$ cat src/rtl/sync_scheduler.sv
// Pipelined FIFO-to-homography sync controller. Keeps up to DEPTH coordinate queries in flight and
// pairs in-order engine returns with buffered DVI pixels. A bypass mode copies DVI straight to CCD.
module sync_scheduler #(
  parameter int unsigned COORD_W = 10,
  parameter int unsigned IN_C_W  = 8,
  parameter int unsigned R_W     = 5,
  parameter int unsigned G_W     = 6,
  parameter int unsigned B_W     = 5,
  parameter int unsigned DEPTH   = 4,
  parameter int unsigned CNT_W   = 16
) (
  input  logic                            clk_25,
  input  logic                            rst,
  input  logic [2*COORD_W+3*IN_C_W-1:0]   q,
  input  logic                            rdempty,
  output logic                            rdclk,
  output logic                            rdreq,
  input  logic                            bypass,
  output logic [COORD_W-1:0]              query_x,
  output logic [COORD_W-1:0]              query_y,
  output logic                            start,
  input  logic [COORD_W-1:0]              return_x,
  input  logic [COORD_W-1:0]              return_y,
  input  logic [R_W-1:0]                  r,
  input  logic [G_W-1:0]                  g,
  input  logic [B_W-1:0]                  b,
  input  logic                            ready,
  output logic                            val,
  output logic [COORD_W-1:0]              sync_x,
  output logic [COORD_W-1:0]              sync_y,
  output logic [R_W-1:0]                  dvi_r,
  output logic [G_W-1:0]                  dvi_g,
  output logic [B_W-1:0]                  dvi_b,
  output logic [R_W-1:0]                  ccd_r,
  output logic [G_W-1:0]                  ccd_g,
  output logic [B_W-1:0]                  ccd_b,
  output logic [$clog2(DEPTH):0]          outstanding,
  output logic [CNT_W-1:0]                mismatch_cnt,
  output logic                            debug,
  output logic                            proto_err
);

  localparam int unsigned AW = $clog2(DEPTH);
  localparam int unsigned OW = AW + 1;
  localparam int unsigned CW3 = 3 * IN_C_W;
  localparam logic [AW:0] DepthCnt = OW'(DEPTH);

  typedef enum logic [1:0] {StRun, StDrain, StByp} state_e;

  state_e state_q;

  logic [COORD_W-1:0] q_x, q_y;
  logic [R_W-1:0]     q_r;
  logic [G_W-1:0]     q_g;
  logic [B_W-1:0]     q_b;
  logic               unused_q_lsbs;

  // Colour fields keep their MSBs; the dropped LSBs are deliberately ignored.
  assign q_x = q[CW3+COORD_W +: COORD_W];
  assign q_y = q[CW3 +: COORD_W];
  assign q_r = q[3*IN_C_W-1 -: R_W];
  assign q_g = q[2*IN_C_W-1 -: G_W];
  assign q_b = q[IN_C_W-1 -: B_W];
  assign unused_q_lsbs = ^q;

  logic [COORD_W-1:0] pend_x_q [DEPTH];
  logic [COORD_W-1:0] pend_y_q [DEPTH];
  logic [R_W-1:0]     pend_r_q [DEPTH];
  logic [G_W-1:0]     pend_g_q [DEPTH];
  logic [B_W-1:0]     pend_b_q [DEPTH];
  logic [AW-1:0]      head_q, tail_q;
  logic [AW:0]        outstanding_q;

  logic               start_q, val_q, debug_q, proto_err_q;
  logic [COORD_W-1:0] query_x_q, query_y_q, sync_x_q, sync_y_q;
  logic [R_W-1:0]     dvi_r_q, ccd_r_q;
  logic [G_W-1:0]     dvi_g_q, ccd_g_q;
  logic [B_W-1:0]     dvi_b_q, ccd_b_q;
  logic [CNT_W-1:0]   mismatch_cnt_q;

  logic ret, issue, byp_pop, head_mismatch;

  always_comb begin
    ret     = ready && (outstanding_q != '0);
    issue   = 1'b0;
    byp_pop = 1'b0;
    if (!rst && !rdempty) begin
      case (state_q)
        // A return in the same cycle frees a slot, so a full buffer can still issue.
        StRun:   issue = !bypass && ((outstanding_q < DepthCnt) || ret);
        StByp:   byp_pop = bypass;
        default: ;
      endcase
    end
  end

  assign head_mismatch = (pend_x_q[head_q] != return_x) || (pend_y_q[head_q] != return_y);

  assign rdclk = clk_25;
  assign rdreq = issue | byp_pop;

  always_ff @(posedge clk_25) begin
    if (issue) begin
      pend_x_q[tail_q] <= q_x;
      pend_y_q[tail_q] <= q_y;
      pend_r_q[tail_q] <= q_r;
      pend_g_q[tail_q] <= q_g;
      pend_b_q[tail_q] <= q_b;
    end
  end

  always_ff @(posedge clk_25) begin
    if (rst) begin
      state_q        <= StRun;
      head_q         <= '0;
      tail_q         <= '0;
      outstanding_q  <= '0;
      start_q        <= 1'b0;
      val_q          <= 1'b0;
      query_x_q      <= '0;
      query_y_q      <= '0;
      sync_x_q       <= '0;
      sync_y_q       <= '0;
      dvi_r_q        <= '0;
      dvi_g_q        <= '0;
      dvi_b_q        <= '0;
      ccd_r_q        <= '0;
      ccd_g_q        <= '0;
      ccd_b_q        <= '0;
      mismatch_cnt_q <= '0;
      debug_q        <= 1'b0;
      proto_err_q    <= 1'b0;
    end else begin
      start_q <= issue;
      val_q   <= ret | byp_pop;

      if (issue) begin
        query_x_q <= q_x;
        query_y_q <= q_y;
        tail_q    <= tail_q + AW'(1);
      end

      if (ret) begin
        head_q   <= head_q + AW'(1);
        sync_x_q <= return_x;
        sync_y_q <= return_y;
        dvi_r_q  <= pend_r_q[head_q];
        dvi_g_q  <= pend_g_q[head_q];
        dvi_b_q  <= pend_b_q[head_q];
        ccd_r_q  <= r;
        ccd_g_q  <= g;
        ccd_b_q  <= b;
        if (head_mismatch) begin
          debug_q <= 1'b1;
          if (mismatch_cnt_q != '1) begin
            mismatch_cnt_q <= mismatch_cnt_q + CNT_W'(1);
          end
        end
      end else if (ready) begin
        proto_err_q <= 1'b1;
      end

      if (byp_pop) begin
        sync_x_q <= q_x;
        sync_y_q <= q_y;
        dvi_r_q  <= q_r;
        dvi_g_q  <= q_g;
        dvi_b_q  <= q_b;
        ccd_r_q  <= q_r;
        ccd_g_q  <= q_g;
        ccd_b_q  <= q_b;
      end

      case ({issue, ret})
        2'b10:   outstanding_q <= outstanding_q + OW'(1);
        2'b01:   outstanding_q <= outstanding_q - OW'(1);
        default: ;
      endcase

      case (state_q)
        StRun:   if (bypass) state_q <= StDrain;
        StDrain: begin
          if (!bypass) begin
            state_q <= StRun;
          end else if (outstanding_q == '0) begin
            state_q <= StByp;
          end
        end
        StByp:   if (!bypass) state_q <= StRun;
        default: state_q <= StRun;
      endcase
    end
  end

  assign query_x      = query_x_q;
  assign query_y      = query_y_q;
  assign start        = start_q;
  assign val          = val_q;
  assign sync_x       = sync_x_q;
  assign sync_y       = sync_y_q;
  assign dvi_r        = dvi_r_q;
  assign dvi_g        = dvi_g_q;
  assign dvi_b        = dvi_b_q;
  assign ccd_r        = ccd_r_q;
  assign ccd_g        = ccd_g_q;
  assign ccd_b        = ccd_b_q;
  assign outstanding  = outstanding_q;
  assign mismatch_cnt = mismatch_cnt_q;
  assign debug        = debug_q;
  assign proto_err    = proto_err_q;

endmodule
$ cat config.mk
export PLATFORM = asap7
export DESIGN_NAME = sync_scheduler
export DESIGN_NICKNAME = d
export VERILOG_FILES = /design/src/rtl/sync_scheduler.sv
export SDC_FILE = /design/constraint.sdc
export NUM_CORES = 1
export LEC_CHECK = 0
export BUFFER_PORTS_ARGS = -buffer_cell BUFx2_ASAP7_75t_R
export CORE_UTILIZATION = 50
export CORNER = BC
export CTS_CLUSTER_SIZE = 24
export DETAILED_ROUTE_END_ITERATION = 8
export PLACE_DENSITY = 0.85
export SKIP_CTS_REPAIR_TIMING = 1
export SYNTH_ARGS = -nofsm -noshare
export SYNTH_HDL_FRONTEND = slang
export SYNTH_SLANG_ARGS = --single-unit
$ cat constraint.sdc
# times in ps, capacitances in fF
create_clock -name clk_25 -period 250 [get_ports clk_25]
set_input_delay 0 -clock clk_25 [delete_from_list [all_inputs] [get_ports clk_25]]
set_output_delay 0 -clock clk_25 [all_outputs]
set_load 1 [all_outputs]
==> impl_metrics.json, run 1 <==
{
  "hold_class": "input pin to flop",
  "port-buffer-count": 173,
  "finalPower_mw": 4.347,
  "wl_m2_um": 1511,
  "yosys.area_share.simple": 0.2190,
  "syn-instance-count": 1411,
  "synth.avg_cell_area_um2": 0.1234,
  "ys.flop_type": "DFFHQNx1",
  "yosysWarnings": 1,
  "synth-seq-cells": 247,
  "gr-usage-all-layers": 0.1080,
  "synth_comb_area_leader": "compound AO/OA/AOI/OAI gates",
  "wl_per_cell_um": 2.218,
  "syn_nets": 1496,
  "p_leak_nw": 163.6,
  "fp.dieH_um": 20.66,
  "drt-pass1-iter-count": 4,
  "status": "finished, violations left",
  "dpl.hpwl_um": 2822,
  "synth_seq_area_share": 0.4138,
  "rsz0062_at_grt": "true",
  "setup_viol": 17,
  "critical_path.max_stage_delay_ps": 56,
  "drive_above_1_share": 0.5395,
  "io_pins": 182,
  "min-delay-start": "return_y[8]",
  "synth_top_area_frac": 0.4138,
  "crit_path_end_kind": "flop",
  "synthAdderAreaFrac": 0,
  "postSynth.asyncResetShare": 0,
  "hold_end": "sync_y[8]$_SDFFE_PP0P_",
  "htreeDepth": 1,
  "min_path_cells": 6,
  "drtAntennaViolNets": 0,
  "wl_m3_um": 2306,
  "cts_buffer_depth": 3,
  "yosys.area.top_type": "DFFHQNx1",
  "post_drt_via_cell_ratio": 7.207,
  "cts-root-buf": "BUFx4",
  "cp_max_fo": 20,
  "cp_data_required_time_ps": 316,
  "die_area_um2": 426.8,
  "fmax_ghz": 3.378,
  "ys_top_cells_by_area": "DFFHQNx1 41%, OA211x2 11%, NAND2x1 8.1%",
  "path_class": "flop to flop",
  "fin_area_um2": 225.9,
  "synth_most_common_cell": "DFFHQNx1",
  "ir_drop_mv": 5.627,
  "cts_buffers": 28,
  "syn_to_final_growth_pct": 29.79,
  "maxCapViolCount": 0,
  "drt_iter0_drc": 476,
  "fin_crit_ps": 296.1,
  "cts_tree": "done",
  "drv_slew": 0,
  "gp_congestion": 0.6006,
  "crit_path_top_delay_cell": "DFFHQNx3",
  "wirelength_um": 4685,
  "cts.reportedPaths.clkPinSlew_ps": 12,
  "std_cell_rows": 68,
  "relSlewSlack": 0.7168,
  "netlist-cell-type-count": 30,
  "worst_slew_pin_slew_ps": 90.63,
  "m4_length_um": 641,
  "drc_errors": 0,
  "fin_skew_ps": 6.545,
  "antenna_cells": 0,
  "synth_xor_area_frac": 0.02303,
  "grt_pass1_wl_um": 6086,
  "cp_cell_sequence": "BUFx12f, NAND2x1, OA211x2, OR3x1, AO211x2, OR5x1, OR4x2, BUFx6f, NAND2x1, AND3x1",
  "grt_max_degree": 50,
  "fill_cells": 1376,
  "core_area_um2": 342.0,
  "yosys-top-cells-count": "247 x DFFHQNx1, 212 x INVx1, 169 x OA211x2",
  "start_util": 0.5089,
  "clk_latency_ps": 75,
  "path_common_cell": "NAND2x1",
  "timing.rr.end": "mismatch_cnt[1]$_SDFFE_PP0P_",
  "overflow": 0,
  "first_global_vias": 12130,
  "setup_ws_ps": -46.06,
  "crit_path_start_kind": "flop",
  "postPlaceCellArea_um2": 195.1,
  "fin_crit_sh": 1.184,
  "die_x_um": 20.66,
  "hold_viol_final": 0,
  "ff2ff_setup_slack_ps": -46,
  "p_per_area_mw_per_mm2": 19240,
  "synth_compound_area_frac": 0.2452,
  "routed-via-count": 15220,
  "arrival_ps": 362,
  "syn-cell-area_um2": 174.1,
  "reg2regPathDepth": 10,
  "finalNetCount": 2041,
  "violations": "setup timing"
}
==> power by group <==
part | internal (mW) | leakage (nW) | switching [mW]
clock network | 0.669 | 5.71 | 0.537
logic | 0.765 | 119 | 0.466
registers | 1.79 | 38.7 | 0.124
==> through the flow <==
stage                     hold slack (ps)  setup WS, ps  instances    util  TNS (ps)
after floorplan                  0.008376        -28.01       1411       -    -392.4
after CTS                          -63.60        -47.76       1797  0.5906    -799.3
final                               5.860        -46.06       2112  0.6605    -722.6
after global placement              10.58        -50.84       1747  0.5705    -780.7
after detailed placement            10.58        -51.53       1747  0.5705    -802.2
after global routing                1.857        -51.27       2112  0.6605    -825.6
==> how the worst max path moves through the flow <==
stage	startpoint	to	slack (ps)	depth (start not counted)
final	flop	mismatch_cnt[1]$_SDFFE_PP0P_	-46	10
after global routing	flop	mismatch_cnt[10]$_SDFFE_PP0P_	-51	11
after CTS	flop	mismatch_cnt[4]$_SDFFE_PP0P_	-48	11
after detailed placement	flop	mismatch_cnt[11]$_SDFFE_PP0P_	-52	11
after global placement	flop	mismatch_cnt[1]$_SDFFE_PP0P_	-51	11
after floorplan	flop	mismatch_cnt[7]$_SDFFE_PP0P_	-28	11
==> state kept, by name (all words and copies together), names as in the netlist, 6 cells and up, named ones only <==
register	flops
pend_g_q	24
dvi_g	6
sync_x	10
ccd_g	6
query_y	10
query_x	10
pend_b_q	20
pend_y_q	40
pend_x_q	40
sync_y	10
mismatch_cnt	16
pend_r_q	20
==> cell families (layout without fill, tap and decap cells) <==
family,after synthesis,count (layout)
AO/OA/AOI/OAI,405,405
XOR/XNOR,25,25
buffers and inverters,313,878
flip-flops,247,247
AND/OR/NAND/NOR,421,421
==> routing by layer <==
metal	vias to the layer above	part of all wire	track usage
M4	224	0.14	0.02460
M3	1305	0.49	0.2140
M7	-	0.0017	0
M2	7920	0.32	0.2606
M6	4	0.00085	0
M5	10	0.045	0.02705
M1	5758	-	-
==> layout make-up <==
cell class / instances / area (um2) / share of cell area
multi-input cells: 851 / 85.12 / 0.3767
flip-flops and latches: 247 / 72.05 / 0.3189
repair buffers: 615 / 48.49 / 0.2146
inverters: 212 / 9.331 / 0.04130
clock buffers: 50 / 6.882 / 0.03046
well taps: 136 / 3.966 / 0.01755
clock inverters: 1 / 0.08748 / 0.0003872
==> cells in the final DEF (no fill, tap or decap), types with 16 or more instances in the layout <==
cell,n
AND2x2,52
AND3x1,32
AND4x1,16
AO21x1,125
BUFx2,491
BUFx3,116
BUFx6f,18
BUFx8,26
DFFHQNx1,246
INVx1,209
NAND2x1,161
NOR2x1,44
OA211x2,169
OA21x2,86
OR2x2,55
OR3x1,34
==> critical path, delay by kind of cell, from the launching register on <==
| family | cells | cell delay, ps |
|---|---|---|
| AOI/OAI and AO/OA | 2 | 45 |
| buffers and inverters | 2 | 41 |
| and+or+nand+nor | 6 | 134 |
| DFF | 1 | 56 |
Note: power is estimated with default switching activity, not from simulation.
==> run 2, diff against run 1 <==
- CORE_MARGIN: default -> 1.2
==> impl_metrics.json, run 2 (synthesis gave the netlist of run 1 again) <==
{
  "status": "finished, violations left",
  "violations": "setup timing",
  "whs_ps": 1.301,
  "first_global_vias": 12140,
  "gp_congestion": 0.5840,
  "hold_class": "input pin to flop",
  "port-buffer-count": 173,
  "cts_buffers": 29,
  "drc_errors": 0,
  "hold_viol_final": 0,
  "critPathTopFamily": "simple AND/OR/NAND/NOR gates",
  "worst_slew_pin_slew_ps": 79.26,
  "wirelength_um": 4916,
  "post-place-cells": 1747,
  "setup_ws_ps": -54.31,
  "critical_path.max_stage_delay_ps": 53,
  "fill_cells": 1349,
  "antenna_cells": 0,
  "top_regs": "pend_x_q (40), pend_y_q (40), pend_g_q (24)",
  "drt_iter0_drc": 353,
  "drive_above_1_share": 0.5430,
  "post_drt_via_cell_ratio": 7.277,
  "cp_cell_sequence": "BUFx6f, BUFx12f, NAND2x1, OA211x2, BUFx3, NOR3x2, AO211x2, OR5x1, OR4x2, BUFx3, NAND2x1, AND3x1",
  "grt_pass1_wl_um": 6106,
  "gr-usage-all-layers": 0.1053,
  "routed-via-count": 15450,
  "syn_to_final_growth_pct": 30.79,
  "setup_viol": 23,
  "relSlewSlack": 0.7523,
  "crit_path_top_delay_cell": "DFFHQNx3",
  "io_pins": 182,
  "std_cell_rows": 68,
  "cts_buffer_depth": 3,
  "ff2ff_setup_slack_ps": -54,
  "drtAntennaViolNets": 0,
  "crit_path_start_kind": "flop",
  "fp.dieH_um": 21.06,
  "drv_slew": 0,
  "finalPower_mw": 4.428,
  "grt_max_degree": 48,
  "fmax_ghz": 3.286,
  "cp_max_fo": 10,
  "seq_area_um2": 72.05,
  "fin_area_um2": 227.7,
  "path_class": "flop to flop",
  "postPlaceCellArea_um2": 195.3,
  "ir_drop_mv": 5.603,
  "die_x_um": 21.06,
  "overflow": 0,
  "crit_path_end_kind": "flop",
  "cts-root-buf": "BUFx4",
  "cts.reportedPaths.clkPinSlew_ps": 14,
  "die_area_um2": 443.4,
  "final_cell_mix": "501 x BUFx2, 246 x DFFHQNx1, 210 x INVx1",
  "start_util": 0.5104,
  "wl_per_cell_um": 2.316,
  "cp_data_required_time_ps": 317,
  "fin_crit_ps": 304.3,
  "final-instance-count-excl-fill": 2123,
  "cts_tree": "done",
  "fin_skew_ps": 6.892,
  "htreeDepth": 1,
  "dpl.hpwl_um": 2834,
  "multiInputGateArea_um2": 85.28,
  "finalNetCount": 2052,
  "p_leak_nw": 165.9,
  "rsz0062_at_grt": "true",
  "core_area_um2": 341.1,
  "setup_tns_ps": -876.6,
  "fin_crit_sh": 1.217,
  "maxCapViolCount": 0,
  "clk_latency_ps": 77,
  "drt-pass1-iter-count": 6,
  "p_per_area_mw_per_mm2": 19450,
  "final_common_cell": "BUFx2",
  "arrival_ps": 371,
  "critPathBufInv": 4
}
run 2: cell types whose count changed in the layout (fill, tap and decap cells not counted), moves of 2 or more:
| cell | delta |
|---|---|
| AND4x1 | -2 |
| AND4x2 | +2 |
| BUFx2 | +10 |
| BUFx3 | -11 |
| BUFx4f | +3 |
| BUFx6f | +5 |
run 2: layout make-up:
class                      count  share of cell area
clock buffer                  50             0.03093
sequential                   247              0.3165
clock inverter                 2           0.0006404
tap                          136             0.01742
inverter                     212             0.04086
timing repair buffer         625              0.2191
multi-input combinational    851              0.3746
run 2: worst paths after layout:
check / start / endpoint / depth (start not counted)
max: flop / mismatch_cnt[6]$_SDFFE_PP0P_ / 12
min: r[4] / ccd_r[4]$_SDFFE_PP0P_ / 7
max reg2reg: flop / mismatch_cnt[6]$_SDFFE_PP0P_ / 12
min reg2reg: pend_x_q[1][4]$_DFFE_PP_ / pend_x_q[1][4]$_DFFE_PP_ / 2
run 2: tightest hold or removal path, cell delays in order:
cell     delay (ps)
BUFx2            11
BUFx2            12
BUFx2            12
NAND2x1           7
OA211x2          17
INVx1             5
OA211x2          22
run 2: power by group:
group / internal [mW] / total [mW] / switching (mW)
Clock: 0.693 / 1.25 / 0.559
Combinational: 0.785 / 1.27 / 0.483
Sequential: 1.79 / 1.91 / 0.123
run 2: through the flow:
step	worst slack (ps)	utilization
final	-54.31	0.6675
after global routing	-54.49	0.6675
after CTS	-47.65	0.5935
after detailed placement	-51.56	0.5726
after global placement	-50.68	0.5726
after floorplan	-28.01	-
run 2: layer usage:
layer  wire, um  GRT usage
M2         1552     0.2509
M3         2412     0.2115
M4          720    0.02552
M5          225    0.02333
M6            4          0
M7            0          0
==> run 3, diff against run 2 <==
- CORE_MARGIN: 1.2 -> default
- MAX_ROUTING_LAYER: default -> M5
- SETUP_SLACK_MARGIN: default -> 30.0
==> impl_metrics.json, run 3 (synthesis gave the netlist of run 1 again) <==
{
  "maxCapViolCount": 0,
  "top_regs": "pend_x_q (40), pend_y_q (40), pend_g_q (24)",
  "hold_end": "sync_x[2]$_SDFFE_PP0P_",
  "hold_class": "input pin to flop",
  "seqPwrFrac": 0.431,
  "min_path_cells": 7,
  "cp_data_required_time_ps": 317,
  "crit_path_end_kind": "flop",
  "pwr-share-clk": 0.281,
  "post_drt_via_cell_ratio": 7.495,
  "clk_latency_ps": 77,
  "cts.reportedPaths.clkPinSlew_ps": 13,
  "cts-root-buf": "BUFx4",
  "routed-via-count": 15880,
  "drt-pass1-iter-count": 4,
  "fp.dieH_um": 20.66,
  "p_switching_mw": 1.210,
  "cp_cell_sequence": "BUFx6f, AND2x4, AO21x2, AND3x1, OR4x1, OR5x1, OR4x2, BUFx6f, NAND2x1, AND3x1",
  "final_common_cell": "BUFx2",
  "min-delay-start": "return_x[2]",
  "gp_congestion": 0.6944,
  "hold_viol_final": 0,
  "first_global_vias": 12090,
  "timing.rr.end": "mismatch_cnt[6]$_SDFFE_PP0P_",
  "port-buffer-count": 173,
  "p_int_mw": 3.274,
  "drv_slew": 0,
  "drc_errors": 0,
  "reg2regPathDepth": 10,
  "std_cell_rows": 68,
  "final_cell_mix": "469 x BUFx2, 246 x DFFHQNx1, 208 x INVx1",
  "overflow": 0,
  "seq_area_um2": 72.05,
  "setup_ws_ps": -49.80,
  "dpl.hpwl_um": 2795,
  "relSlewSlack": 0.7206,
  "cts_tree": "done",
  "fin_crit_ps": 299.8,
  "drive_above_1_share": 0.5631,
  "fmax_ghz": 3.336,
  "path_class": "flop to flop",
  "htreeDepth": 1,
  "post-route-util": 0.6847,
  "cp_max_fo": 13,
  "grt_max_degree": 49,
  "fill_cells": 1255,
  "comb_power_share": 0.288,
  "die_area_um2": 426.8,
  "drt_iter0_drc": 411,
  "fin_area_um2": 234.2,
  "ff2ff_setup_slack_ps": -50,
  "antenna_cells": 0,
  "fin_skew_ps": 6.835,
  "wl_per_cell_um": 2.514,
  "violations": "setup timing",
  "io_pins": 182,
  "gr-usage-all-layers": 0.1405,
  "grt_pass1_wl_um": 6077,
  "cts_buffer_depth": 3,
  "multiInputGateArea_um2": 90.47,
  "crit_path_top_delay_cell": "DFFHQNx3",
  "ir_drop_mv": 6.929,
  "drtAntennaViolNets": 0,
  "status": "finished, violations left",
  "core_area_um2": 342.0,
  "fin_crit_sh": 1.199,
  "arrival_ps": 367,
  "p_leak_nw": 173.5,
  "start_util": 0.5089,
  "crit_path_start_kind": "flop",
  "cts_buffers": 28,
  "syn_to_final_growth_pct": 34.54,
  "rsz0062_at_grt": "true",
  "setup_viol": 21,
  "critical_path.max_stage_delay_ps": 57,
  "die_x_um": 20.66,
  "p_per_area_mw_per_mm2": 19140,
  "postPlaceCellArea_um2": 195.2,
  "finalNetCount": 2047,
  "worst_slew_pin_slew_ps": 89.39,
  "p_sw_frac": 0.2698,
  "wirelength_um": 5325
}
## run 3: power by group through the flow
stage | Clock (mW) | Combinational, mW | Sequential [mW]
after floorplan | 0.00770 | 0.790 | 1.95
after global placement | 0.00770 | 1.06 | 1.95
after detailed placement | 0.00770 | 1.08 | 1.95
after CTS | 1.24 | 1.08 | 1.91
after global routing | 1.30 | 1.33 | 1.94
final | 1.26 | 1.29 | 1.93
## run 3: worst max-delay path by stage
stage	startpoint	end	cells past startpoint
after global placement	flop	mismatch_cnt[11]$_SDFFE_PP0P_	10
final	flop	mismatch_cnt[6]$_SDFFE_PP0P_	10
after detailed placement	flop	mismatch_cnt[9]$_SDFFE_PP0P_	10
after floorplan	flop	mismatch_cnt[7]$_SDFFE_PP0P_	11
after global routing	flop	mismatch_cnt[4]$_SDFFE_PP0P_	11
after CTS	flop	mismatch_cnt[9]$_SDFFE_PP0P_	10
## run 3: critical path: cells and delay by family, from the launching register on
| kind | cells | cell delay [ps] |
|---|---|---|
| buffers and inverters | 2 | 44 |
| AND/OR/NAND/NOR | 7 | 162 |
| flip-flops | 1 | 57 |
| AO/OA/AOI/OAI | 1 | 23 |
## run 3: cell type report
cell class | count | area share
Tap cell | 136 | 0.01693
Inverter | 212 | 0.03997
Clock inverter | 2 | 0.0006225
Timing Repair Buffer | 617 | 0.2184
Clock buffer | 49 | 0.03013
Sequential cell | 247 | 0.3077
Multi-Input combinational cell | 855 | 0.3863
## run 3: per-stage QoR
stage               instances  setup TNS (ps)  setup WS, ps  total power, mW  hold WS, ps
finish                   2118          -796.1        -49.80            4.484        4.111
global route             2118          -832.3        -52.02            4.560        1.510
CTS                      1794          -754.6        -45.89            4.229       -61.60
detailed placement       1744          -758.5        -48.22            3.038        10.58
global placement         1744          -719.4        -46.08            3.023        10.58
floorplan                1411          -392.4        -28.01            2.745     0.008376
## run 3: layer usage
layer,routed length [um],vias to the layer above,global-route usage
M7,0,-,-
M6,0,0,-
M5,253,0,0.03159
M4,810,250,0.02660
M3,2670,1574,0.2128
M2,1591,8273,0.2551
M1,-,5778,-
